$ cat config.mk
export PLATFORM = ihp-sg13g2
export DESIGN_NAME = dmem_arbiter
export DESIGN_NICKNAME = d
export VERILOG_FILES = /design/src/rtl/dmem_arbiter.sv
export SDC_FILE = /design/constraint.sdc
export NUM_CORES = 1
export LEC_CHECK = 0
export BUFFER_PORTS_ARGS = -buffer_cell sg13g2_buf_2
export CAP_MARGIN = 40
export CORE_AREA = 18 18 140 143
export DETAILED_ROUTE_END_ITERATION = 7
export DIE_AREA = 0 0 158 161
export PLACE_DENSITY_LB_ADDON = 0.2
export SYNTH_ARGS = -nofsm -noshare
export SYNTH_HDL_FRONTEND = slang
export SYNTH_SLANG_ARGS = --single-unit
$ cat constraint.sdc
create_clock -name clk -period 3.1 [get_ports clk]
set_clock_uncertainty 0.15 [all_clocks]
set_input_delay 0.155 -clock clk [delete_from_list [all_inputs] [get_ports clk]]
set_output_delay 0.155 -clock clk [all_outputs]
set_load 0.05 [all_outputs]
$ cat src/rtl/dmem_arbiter.sv
// rtl/dmem_arbiter.sv - round-robin arbiter sharing one data memory between the datapath and a loader port
//
// Purpose:
//   Grants the single DMem port to either the CPU datapath or the external
//   loader/debug port. Grants last exactly one cycle. A requester cannot be
//   granted in two consecutive cycles, and ties go to whoever was not served
//   last. Read data is registered into the owner's *_rdata with a one-cycle
//   *_valid pulse at the edge that ends the grant.
//
// Optional feature (macro DMEM_ARB_BURST_EN):
//   The loader may hold the memory for up to BURST_LEN back-to-back grants.
//   The default build (macro undefined) has no burst counter.
//
// Ports:
//   clk                  clock, all state updates on the rising edge
//   reset                asynchronous active-low reset
//   cpu_req/cpu_we       datapath request / write(1) or read(0)
//   cpu_addr/cpu_wdata   datapath address / store data
//   cpu_gnt/cpu_valid    datapath grant pulse / read-data-valid pulse
//   cpu_rdata            registered read data for the datapath
//   cpu_stall            cpu_req && !cpu_gnt, to the multicycle controller
//   ld_*                 loader/debug port, same meaning as cpu_* (no stall)
//   mem_addr/wdata/we    to DMem (synchronous write, combinational read)
//   mem_rdata            DMem read data

module dmem_arbiter #(
  parameter int ADDR_WIDTH = 16,
  parameter int DATA_WIDTH = 32,
  parameter int BURST_LEN  = 4
) (
  input  logic                  clk,
  input  logic                  reset,

  input  logic                  cpu_req,
  input  logic                  cpu_we,
  input  logic [ADDR_WIDTH-1:0] cpu_addr,
  input  logic [DATA_WIDTH-1:0] cpu_wdata,
  output logic                  cpu_gnt,
  output logic                  cpu_valid,
  output logic [DATA_WIDTH-1:0] cpu_rdata,
  output logic                  cpu_stall,

  input  logic                  ld_req,
  input  logic                  ld_we,
  input  logic [ADDR_WIDTH-1:0] ld_addr,
  input  logic [DATA_WIDTH-1:0] ld_wdata,
  output logic                  ld_gnt,
  output logic                  ld_valid,
  output logic [DATA_WIDTH-1:0] ld_rdata,

  output logic [ADDR_WIDTH-1:0] mem_addr,
  output logic [DATA_WIDTH-1:0] mem_wdata,
  output logic                  mem_we,
  input  logic [DATA_WIDTH-1:0] mem_rdata
);

  if (BURST_LEN < 1) begin : g_bad_burst_len
    $error("dmem_arbiter: BURST_LEN must be at least 1");
  end

  typedef enum logic [1:0] {
    IDLE    = 2'd0,
    GNT_CPU = 2'd1,
    GNT_LD  = 2'd2
  } state_t;

  // last_srv encoding: who won the most recent grant
  localparam logic SRV_CPU = 1'b0;
  localparam logic SRV_LD  = 1'b1;

  state_t state;
  state_t next_state;
  logic   last_srv;
  logic   next_srv;
  logic   cpu_elig;
  logic   ld_elig;

`ifdef DMEM_ARB_BURST_EN
  localparam int BCW = (BURST_LEN > 1) ? $clog2(BURST_LEN) : 1;

  logic [BCW-1:0] burst_cnt;
  logic           burst_hold;

  // Loader keeps the port while it still has beats left in this burst;
  // the CPU request is deliberately ignored here.
  assign burst_hold = (state == GNT_LD) && ld_req &&
                      (burst_cnt < BCW'(BURST_LEN - 1));
`endif

  // Grants come straight from the state register.
  assign cpu_gnt   = (state == GNT_CPU);
  assign ld_gnt    = (state == GNT_LD);
  assign cpu_stall = cpu_req && !cpu_gnt;

  // The requester granted in the current cycle still shows req=1 at the
  // edge ending its grant (it only drops req after that edge), so it is
  // excluded here to avoid serving the same access twice.
  always_comb begin
    cpu_elig   = cpu_req && (state != GNT_CPU);
    ld_elig    = ld_req  && (state != GNT_LD);
    next_state = IDLE;
    next_srv   = last_srv;

    if (cpu_elig && ld_elig) begin
      if (last_srv == SRV_LD) begin
        next_state = GNT_CPU;
        next_srv   = SRV_CPU;
      end else begin
        next_state = GNT_LD;
        next_srv   = SRV_LD;
      end
    end else if (cpu_elig) begin
      next_state = GNT_CPU;
      next_srv   = SRV_CPU;
    end else if (ld_elig) begin
      next_state = GNT_LD;
      next_srv   = SRV_LD;
    end

`ifdef DMEM_ARB_BURST_EN
    if (burst_hold) begin
      next_state = GNT_LD;
      next_srv   = SRV_LD;
    end
`endif
  end

  // Memory port follows the owner during a grant and is parked at zero
  // otherwise; since it decodes the state register, an asynchronous reset
  // drops mem_we immediately and aborts a write in flight.
  always_comb begin
    mem_addr  = '0;
    mem_wdata = '0;
    mem_we    = 1'b0;
    case (state)
      GNT_CPU: begin
        mem_addr  = cpu_addr;
        mem_wdata = cpu_wdata;
        mem_we    = cpu_we;
      end
      GNT_LD: begin
        mem_addr  = ld_addr;
        mem_wdata = ld_wdata;
        mem_we    = ld_we;
      end
      default: begin
      end
    endcase
  end

  always_ff @(posedge clk or negedge reset) begin
    if (!reset) begin
      state     <= IDLE;
      last_srv  <= SRV_LD;
      cpu_valid <= 1'b0;
      ld_valid  <= 1'b0;
      cpu_rdata <= '0;
      ld_rdata  <= '0;
`ifdef DMEM_ARB_BURST_EN
      burst_cnt <= '0;
`endif
    end else begin
      state    <= next_state;
      last_srv <= next_srv;

      // Read data is sampled at the edge ending a read grant; the rdata
      // registers hold their value until the next read by the same owner.
      cpu_valid <= (state == GNT_CPU) && !cpu_we;
      ld_valid  <= (state == GNT_LD)  && !ld_we;
      if ((state == GNT_CPU) && !cpu_we) begin
        cpu_rdata <= mem_rdata;
      end
      if ((state == GNT_LD) && !ld_we) begin
        ld_rdata <= mem_rdata;
      end

`ifdef DMEM_ARB_BURST_EN
      if (burst_hold) begin
        burst_cnt <= burst_cnt + BCW'(1);
      end else begin
        burst_cnt <= '0;
      end
`endif
    end
  end

endmodule

==> impl_metrics.yaml, run 1 <==
routing:
  drt-vias-per-instance: 5.256
  routedWlPerCell_microns: 29.47
  drc: 0
  wl_microns: 17470
  drt-initial-drc-count: 158
  firstDrtPassIters: 4
  ant_nets: 0
  num_vias: 3117
setup_path:
  startpoint_type: "flop"
  path_class: "flop to output pin"
  cp.required_ns: 2.79
  reg2reg_from: "state[1]"
  critPathLaunch: "state[1]"
  r2r_cells: 6
  crit_arrival_ns: 1.82
  cp_max_fo: 8
  r2r_slack_ns: 1.28
  crit_path_end_kind: "output pin"
  r2r-end: "ld_rdata[21]"
placement:
  gp_congestion: 0.6514
  dp_hpwl_microns: 14490
  pre_cts_ws_ns: 1.295
  io_buffers: 251
synth:
  synth_warnings: 1
  synth-seq-area-share_pct: 58.11
  syn_area_sq_um: 5819
  synth.net_count: 398
  ys_top_cells_by_area: "dfrbpq_1 (58%), mux2_1 (20%), a22oi_1 (9.1%)"
  yosys.area.top_type: "dfrbpq_1"
  ys_ff_latch: 69
  synth_top_area_share_pct: 58.11
  synth_ff_type: "dfrbpq_1"
  syn_avg_cell_area_sq_um: 22.04
  ys_top_cells_by_count: "dfrbpq_1 (69), mux2_1 (64), inv_1 (50)"
  syn_inst: 264
  post-synth-top-count-cell: "dfrbpq_1"
  synthDistinctLibCells: 17
timing:
  worst_pin_slew_ns: 0.2534
  drv_fanout: 1
  rsz0062_at_grt: "no"
  fin_crit_ns: 2.122
  fin_ws_ns: 0.9777
  relSlewSlack_pct: 89.89
  fin_crit_sh_pct: 68.46
  maxSlewViolCount: 0
  setup_viol: 0
  fmaxAchievable_ghz: 0.4712
  hold_violations: 0
  fin_setup_tns_ns: 0
hold_path:
  min_path_cells: 3
  hp-class: "input pin to flop"
  hp-start: "ld_we"
  whs_endpoint: "ld_rdata[11]"
cts:
  clkSlewWorstSetupHoldPaths_ns: 0.03
  root_buffer: "buf_4"
  clock_path_buffers: 2
  numCtsBuffers: 17
  cts_sinks: 69
  htree_num_levels: 4
  cts_tree: "done"
  insertion_delay_ns: 0.32
job:
  cap_viol_max_count: 0
final_layout:
  fin_util_pct: 61.44
  finalNetCount: 718
  drive_above_1_share_pct: 46.04
  diodes: 0
  area_growth_pct: 55.10
floorplanning:
  rows: 32
  pin_count: 252
  fp.dieH_microns: 161
  die_area_sq_um: 25440
  tap_cells: 0
  start_util_pct: 39.61
  fp.dieW_microns: 158
  design.core.area_sq_um: 14690
power:
  p_switching_uw: 1669
  power.total_uw: 4480
  irDropWorstVdd_mv: 6.404
  p_leak_uw: 0.4346
  power.share.clock_pct: 14.6
  comb_power_share_pct: 42.5
  switching_share_pct: 37.26
  p_int_uw: 2811
  power_density_nw_per_um2: 496.4
  seqPwrFrac_pct: 42.9
global_routing:
  grt_pass1_vias: 3361
  grt_usage_pct: 9.055
  grt_pass1_wl_microns: 25340
  grt.overflow.total: 0
  antenna_found_initial: 0
  grt_max_degree: 17
status:
  violations: "fanout limit"
  status: "complete, but fails checks"
[timing repair]
action                                 in CTS  in global routing
endpoints found under the hold margin      70                  0
resized for setup                           0                  0
hold buffers                               35                  0
setup buffers                               0                  0
[flip-flops by register name (all words and copies together) (netlist names)]
name	cells
cpu_rdata	32
cpu_valid	1
last_srv	1
ld_rdata	32
ld_valid	1
state	2
[area by class of cell]
cell class | instances | area, sq um
fill | 733 | 5665
sequential | 69 | 3380
timing repair buffer | 319 | 3090
multi-input combinational | 127 | 1831
clock buffer | 17 | 391.9
inverter | 50 | 272.2
clock inverter | 11 | 59.88
[worst max-delay path, stage by stage, from the launching register on]
cell	delay, ns
dfrbpq_1	0.18
nor2b_2	0.19
buf_1	0.16
buf_1	0.15
buf_1	0.17
buf_1	0.15
buf_1	0.19
a22oi_1	0.12
inv_1	0.05
buf_2	0.15
[layout by cell type, fill, tap and decap left out]
cell | netlist | layout
nand2_1 | 1 | 1
nor2b_1 | 2 | 2
a22oi_1 | 49 | 49
nand2b_2 | 1 | 1
dfrbpq_1 | 69 | 69
dlygate4sd3_1 | 0 | 35
buf_2 | 5 | 252
a21oi_1 | 2 | 2
and2_1 | 2 | 2
o21ai_1 | 1 | 1
buf_1 | 5 | 32
nor2b_2 | 2 | 2
mux2_1 | 64 | 64
buf_4 | 0 | 1
nor2_2 | 1 | 1
buf_8 | 5 | 16
nor2_1 | 2 | 2
inv_1 | 50 | 61
[worst max path at each step]
stage	slack (ns)	end	depth (start not counted)
final	0.98	mem_addr[9]	9
after global routing	0.85	mem_addr[9]	9
after CTS	1.00	mem_addr[9]	9
after detailed placement	1.29	ld_rdata[15]	6
after global placement	1.35	ld_rdata[15]	6
after floorplan	1.86	mem_addr[10]	5
[routing by layer]
metal	GRT usage [%]	vias up	wire length (microns)
Metal3	14.47	56	7678
Metal2	22.49	1445	9455
Metal1	-	1616	-
Metal5	0	-	0
Metal4	0	0	339
[cells by family (layout without fill, tap and decap cells)]
family | count (synthesis) | in the layout | synth area share [%]
multiplexers | 64 | 64 | 19.96
AO/OA/AOI/OAI | 52 | 52 | 9.606
AND/OR/NAND/NOR | 11 | 11 | 1.872
flip-flops | 69 | 69 | 58.11
buffers and inverters | 68 | 397 | 10.45
[power groups by stage]
| stage | Sequential (uW) | Combinational, uW | Clock [uW] |
|---|---|---|---|
| 5_1_grt | 1960 | 2000 | 703 |
| 3_3_place_gp | 1940 | 1870 | 0 |
| 2_1_floorplan | 2590 | 646 | 0 |
| 6_report | 1920 | 1910 | 653 |
| 4_1_cts | 1930 | 1920 | 669 |
| 3_5_place_dp | 1940 | 1890 | 0 |
[through the flow]
step | instances | hold slack [ns] | area [sq um]
after detailed placement | 530 | 0.1433 | 8002
after floorplan | 264 | 0.09154 | 5819
final | 593 | 0.01231 | 9025
after global placement | 530 | 0.1434 | 8002
after global routing | 593 | 0.009830 | 9025
after CTS | 593 | 0.01009 | 9025
Power figures use the tool's default switching activity.
==> run 2: changes to the inputs <==
--- a/config.mk
+++ b/config.mk
@@ -7,9 +7,9 @@
 export LEC_CHECK = 0
 export BUFFER_PORTS_ARGS = -buffer_cell sg13g2_buf_2
 export CAP_MARGIN = 40
-export CORE_AREA = 18 18 140 143
+export CORE_AREA = 18 18 142 145
 export DETAILED_ROUTE_END_ITERATION = 7
-export DIE_AREA = 0 0 158 161
+export DIE_AREA = 0 0 160 163
 export PLACE_DENSITY_LB_ADDON = 0.2
 export SYNTH_ARGS = -nofsm -noshare
 export SYNTH_HDL_FRONTEND = slang
==> constraint.sdc (replaced) <==
create_clock -name clk -period 1.9 [get_ports clk]
set_clock_uncertainty 0.15 [all_clocks]
set_input_delay 0.095 -clock clk [delete_from_list [all_inputs] [get_ports clk]]
set_output_delay 0.095 -clock clk [all_outputs]
set_load 0.05 [all_outputs]
==> impl_metrics.yaml, run 2 (synthesis gave the netlist of run 1 again) <==
final_layout:
  diodes: 0
  final_cell_area_sq_um: 9110
  area_growth_pct: 56.56
  fillers: 815
  largestRegisters: "cpu_rdata (32), ld_rdata (32), state (2)"
  finalNetCount: 726
  final_cell_mix: "buf_2 (252), dfrbpq_1 (69), mux2_1 (64), inv_1 (61), a22oi_1 (49)"
  drive_above_1_share_pct: 45.42
  mostFrequentLayoutCell: "buf_2"
timing:
  fin_crit_ns: 1.755
  drv_fanout: 1
  fin_ws_ns: 0.1445
  fmaxAchievable_ghz: 0.5696
  worst_pin_slew_ns: 0.2488
  hold_violations: 0
  relSlewSlack_pct: 90.08
  whs_ns: 0.1660
  fin_crit_sh_pct: 92.39
  fin_setup_tns_ns: 0
  setup_viol: 0
  maxSlewViolCount: 0
  rsz0062_at_grt: "no"
placement:
  placedInstanceArea_sq_um: 8038
  io_buffers: 251
  gp_congestion: 0.6759
  pre_cts_ws_ns: 0.4705
  dp_hpwl_microns: 14760
hold_path:
  hp-class: "flop to flop"
  min_path_cells: 1
power:
  p_leak_uw: 0.4672
  power.share.clock_pct: 14.5
  power_density_nw_per_um2: 804.0
  comb_power_share_pct: 42.6
  seqPwrFrac_pct: 42.9
  p_switching_uw: 2728
  switching_share_pct: 37.24
  p_int_uw: 4597
  irDropWorstVdd_mv: 10.85
global_routing:
  grt_pass1_wl_microns: 25920
  grt.overflow.total: 0
  grt_pass1_vias: 3404
  grt_usage_pct: 9.128
  antenna_found_initial: 0
  grt_max_degree: 17
routing:
  drc: 0
  firstDrtPassIters: 4
  drt-initial-drc-count: 122
  ant_nets: 0
  routedWlPerCell_microns: 29.88
  num_vias: 3100
  wl_microns: 17960
  drt-vias-per-instance: 5.158
setup_path:
  path_class: "flop to output pin"
  startpoint_type: "flop"
  crit_top_cell: "buf_1"
  max_stage_delay_ns: 0.19
  cp_slowest_cell: "buf_1"
  path_cells: "nor2b_2 > buf_1 > buf_1 > buf_1 > a22oi_1 > inv_1 > buf_2"
  cp_max_fo: 8
  cp.required_ns: 1.65
  crit_arrival_ns: 1.51
  r2r_cells: 4
  crit_path_end_kind: "output pin"
cts:
  insertion_delay_ns: 0.33
  clock_path_buffers: 2
  numCtsBuffers: 17
  cts_sinks: 69
  root_buffer: "buf_4"
  htree_num_levels: 4
  post_cts_resized: 0
  cts_tree: "done"
  clkSlewWorstSetupHoldPaths_ns: 0.03
job:
  cap_viol_max_count: 0
floorplanning:
  design.core.area_sq_um: 15390
  start_util_pct: 37.81
  tap_cells: 0
  pin_count: 252
  rows: 33
  fp.dieW_microns: 160
  die_area_sq_um: 26080
  fp.dieH_microns: 163
status:
  violations: "fanout limit"
  status: "complete, but fails checks"
==> run 2: cell types whose count changed in the layout (fill, tap and decap cells not counted) <==
cell           previous run  this run
buf_1                    32        37
dlygate4sd3_1            35        38
==> run 2: layer usage <==
metal	wire, microns	vias up	track usage, %
Metal5	0	-	0
Metal4	343	0	0
Metal3	8051	54	14.74
Metal2	9560	1411	22.79
Metal1	-	1635	-
==> run 2: repair_timing <==
item | 4_1_cts | 5_1_grt
setup buffers | 0 | 0
hold endpoints to repair | 74 | 0
hold buffers | 38 | 0
==> run 2: layout make-up <==
cell class / instances / area [sq um] / area share [%]
timing repair buffer: 327 / 3175 / 34.85
sequential: 69 / 3380 / 37.10
clock inverter: 11 / 59.88 / 0.6572
clock buffer: 17 / 391.9 / 4.302
multi-input combinational: 127 / 1831 / 20.10
inverter: 50 / 272.2 / 2.987
==> run 2: worst max-delay path, delay by kind of cell (launching register included) <==
kind | cells | cell delay [ns]
buffers and inverters | 5 | 0.74
DFF | 1 | 0.18
and+or+nand+nor | 1 | 0.17
AOI/OAI and AO/OA | 1 | 0.09
==> run 2: through the flow <==
stage / cells / utilization, % / total power (uW)
2_1_floorplan: 264 / - / 5283
3_3_place_gp: 535 / 52.23 / 6221
3_5_place_dp: 535 / 52.23 / 6248
4_1_cts: 601 / 59.20 / 7388
5_1_grt: 601 / 59.20 / 7628
6_report: 601 / 59.20 / 7325
==> run 2: worst paths after layout <==
check,start,end,slack [ns]
hold reg to reg,cpu_rdata[10],cpu_rdata[10],0.17
setup / recovery,state[1],mem_wdata[25],0.14
setup reg to reg,state[1],ld_rdata[26],0.56
min in group asynchronous,reset,ld_rdata[29],0.36
hold / removal,cpu_rdata[10],cpu_rdata[10],0.17
max in group asynchronous,reset,cpu_rdata[4],0.92
==> run 2: power groups by stage <==
stage          Combinational (uW)  Sequential, uW  Clock, uW
2_1_floorplan                1050            4230          0
3_3_place_gp                 3070            3160          0
3_5_place_dp                 3090            3160          0
4_1_cts                      3150            3140       1090
5_1_grt                      3280            3210       1140
6_report                     3120            3140       1060
==> run 3: changes to the inputs <==
--- a/config.mk
+++ b/config.mk
@@ -5,12 +5,14 @@
 export SDC_FILE = /design/constraint.sdc
 export NUM_CORES = 1
 export LEC_CHECK = 0
+export ABC_AREA = 1
 export BUFFER_PORTS_ARGS = -buffer_cell sg13g2_buf_2
 export CAP_MARGIN = 40
-export CORE_AREA = 18 18 142 145
+export CORE_AREA = 18 18 146 149
 export DETAILED_ROUTE_END_ITERATION = 7
-export DIE_AREA = 0 0 160 163
+export DIE_AREA = 0 0 164 167
 export PLACE_DENSITY_LB_ADDON = 0.2
+export RECOVER_POWER = 50
 export SYNTH_ARGS = -nofsm -noshare
 export SYNTH_HDL_FRONTEND = slang
 export SYNTH_SLANG_ARGS = --single-unit
==> impl_metrics.yaml, run 3 <==
routing:
  num_vias: 4094
  wl_microns: 20560
  firstDrtPassIters: 4
  ant_nets: 0
  routedWlPerCell_microns: 25.51
  drt-vias-per-instance: 5.079
  drt-initial-drc-count: 197
  drc: 0
timing:
  setup_viol: 0
  relSlewSlack_pct: 88.12
  fmaxAchievable_ghz: 0.5830
  maxSlewViolCount: 0
  rsz0062_at_grt: "no"
  fin_crit_sh_pct: 90.28
  worst_pin_slew_ns: 0.2979
  hold_violations: 0
  drv_fanout: 1
  fin_setup_tns_ns: 0
  fin_crit_ns: 1.715
setup_path:
  cp_max_fo: 8
  cp_slowest_cell: "dfrbpq_1"
  path_cells: "inv_1 > nor2_2 > buf_1 > buf_2 > buf_1 > nand2_1 > o21ai_1 > buf_2"
  crit_path_end_kind: "output pin"
  cp.required_ns: 1.65
  max_stage_delay_ns: 0.19
  startpoint_type: "flop"
  crit_arrival_ns: 1.47
  path_class: "flop to output pin"
power:
  p_leak_uw: 0.4711
  p_switching_uw: 2777
  power_density_nw_per_um2: 712.8
  power.total_uw: 6998
  power.share.clock_pct: 15.2
  seqPwrFrac_pct: 44.3
  switching_share_pct: 39.68
  comb_power_share_pct: 40.6
  irDropWorstVdd_mv: 8.849
  p_int_uw: 4221
final_layout:
  area_growth_pct: 53.24
  largestRegisters: "cpu_rdata (32), ld_rdata (32), state (2)"
  final_cell_mix: "buf_2 (187), nand2_1 (182), buf_1 (117), dfrbpq_1 (69), inv_1 (68)"
  final_cell_area_sq_um: 9818
  final_cells: 806
  diodes: 0
  drive_above_1_share_pct: 25.81
  finalNetCount: 931
  mostFrequentLayoutCell: "buf_2"
  fillers: 952
synth:
  ys_top_cells_by_count: "nand2_1 (182), dfrbpq_1 (69), nand3_1 (65)"
  synth_ff_type: "dfrbpq_1"
  synth-seq-area-share_pct: 52.76
  syn_area_sq_um: 6407
  syn_avg_cell_area_sq_um: 13.87
  syn_inst: 462
  ys_ff_latch: 69
  ys_top_cells_by_area: "dfrbpq_1 (53%), nand2_1 (21%), nand3_1 (9.2%)"
  synth_top_area_share_pct: 52.76
  synthDistinctLibCells: 13
  synth.net_count: 596
  post-synth-top-count-cell: "nand2_1"
  synth_warnings: 1
  yosys.area.top_type: "dfrbpq_1"
floorplanning:
  die_area_sq_um: 27390
  tap_cells: 0
  rows: 34
  fp.dieH_microns: 167
  design.core.area_sq_um: 16410
  pin_count: 252
  start_util_pct: 39.04
  fp.dieW_microns: 164
placement:
  gp_congestion: 0.6438
  dp_hpwl_microns: 16980
  io_buffers: 251
  dp.cells: 737
  placedInstanceArea_sq_um: 8818
global_routing:
  grt_max_degree: 17
  grt_pass1_vias: 4313
  grt_pass1_wl_microns: 30600
  antenna_found_initial: 0
  grt.overflow.total: 0
  grt_usage_pct: 10.07
cts:
  clock_path_buffers: 2
  cts_hold_buf: 41
  clkSlewWorstSetupHoldPaths_ns: 0.03
  cts_sinks: 69
  htree_num_levels: 4
  root_buffer: "buf_4"
  cts_tree: "done"
  cts_setup_buffers: 0
  post_cts_resized: 0
  numCtsBuffers: 17
  insertion_delay_ns: 0.33
job:
  cap_viol_max_count: 0
status:
  status: "complete, but fails checks"
  violations: "fanout limit"
hold_path:
  hp-class: "flop to flop"
[run 3: changes by cell type after synthesis, moves of 7 or more]
cell / change
inv_1: +7
a22oi_1: -49
nand2_1: +181
mux2_1: -64
o21ai_1: +48
nand3_1: +65
buf_1: +11
[run 3: routing by layer]
metal   vias to the layer above  GRT usage [%]  wire length, microns
Metal3                       61          17.54                 10100
Metal4                        2              0                   363
Metal5                        -              0                     6
Metal1                     2174              -                     -
Metal2                     1857          23.20                 10090
[run 3: final cells by class]
type	count	area, sq um	area share [%]
clock inverters	11	59.88	0.6099
flip-flops and latches	69	3380	34.43
repair buffers	346	3230	32.90
multi-input cells	306	2446	24.91
clock buffers	17	391.9	3.992
inverters	57	310.3	3.160
[run 3: logic make-up (layout without fill, tap and decap cells)]
family / count (synthesis) / after routing / synth area share [%]
simple gates: 257 / 257 / 31.24
buf+inv: 87 / 431 / 9.063
flops: 69 / 69 / 52.76
compound gates: 49 / 49 / 6.939
[run 3: per-stage QoR]
step | setup slack, ns | hold slack (ns) | utilization [%]
finish | 0.1846 | 0.1350 | 59.83
CTS | 0.1574 | 0.1385 | 60.57
global placement | 0.5510 | 0.1254 | 53.74
global route | 0.05234 | 0.1459 | 59.83
detailed placement | 0.5212 | 0.1282 | 53.74
floorplan | 0.7584 | 0.04201 | -
[run 3: worst max-delay path: cells and delay by family, from the launching register on]
kind / cells / cell delay, ns
AOI/OAI and AO/OA: 1 / 0.07
buffers and inverters: 5 / 0.63
DFF: 1 / 0.19
and+or+nand+nor: 2 / 0.23
[run 3: worst paths after layout]
| kind | slack, ns | to | from | cells past startpoint |
|---|---|---|---|---|
| setup / recovery | 0.18 | mem_wdata[14] | state[1] | 8 |
| hold / removal | 0.13 | ld_rdata[13] | ld_rdata[13] | 2 |
| setup reg to reg | 0.28 | cpu_rdata[2] | state[0] | 7 |
| hold reg to reg | 0.13 | ld_rdata[13] | ld_rdata[13] | 2 |
| max in group asynchronous | 0.78 | ld_rdata[6] | reset | 4 |
| min in group asynchronous | 0.30 | cpu_rdata[7] | reset | 2 |
[run 3: power groups by stage]
stage / clock network [uW] / registers [uW] / logic (uW)
3_3_place_gp: 0 / 3120 / 2920
5_1_grt: 1150 / 3160 / 3030
6_report: 1060 / 3100 / 2840
2_1_floorplan: 0 / 4130 / 906
4_1_cts: 1080 / 3120 / 3010
3_5_place_dp: 0 / 3130 / 2940
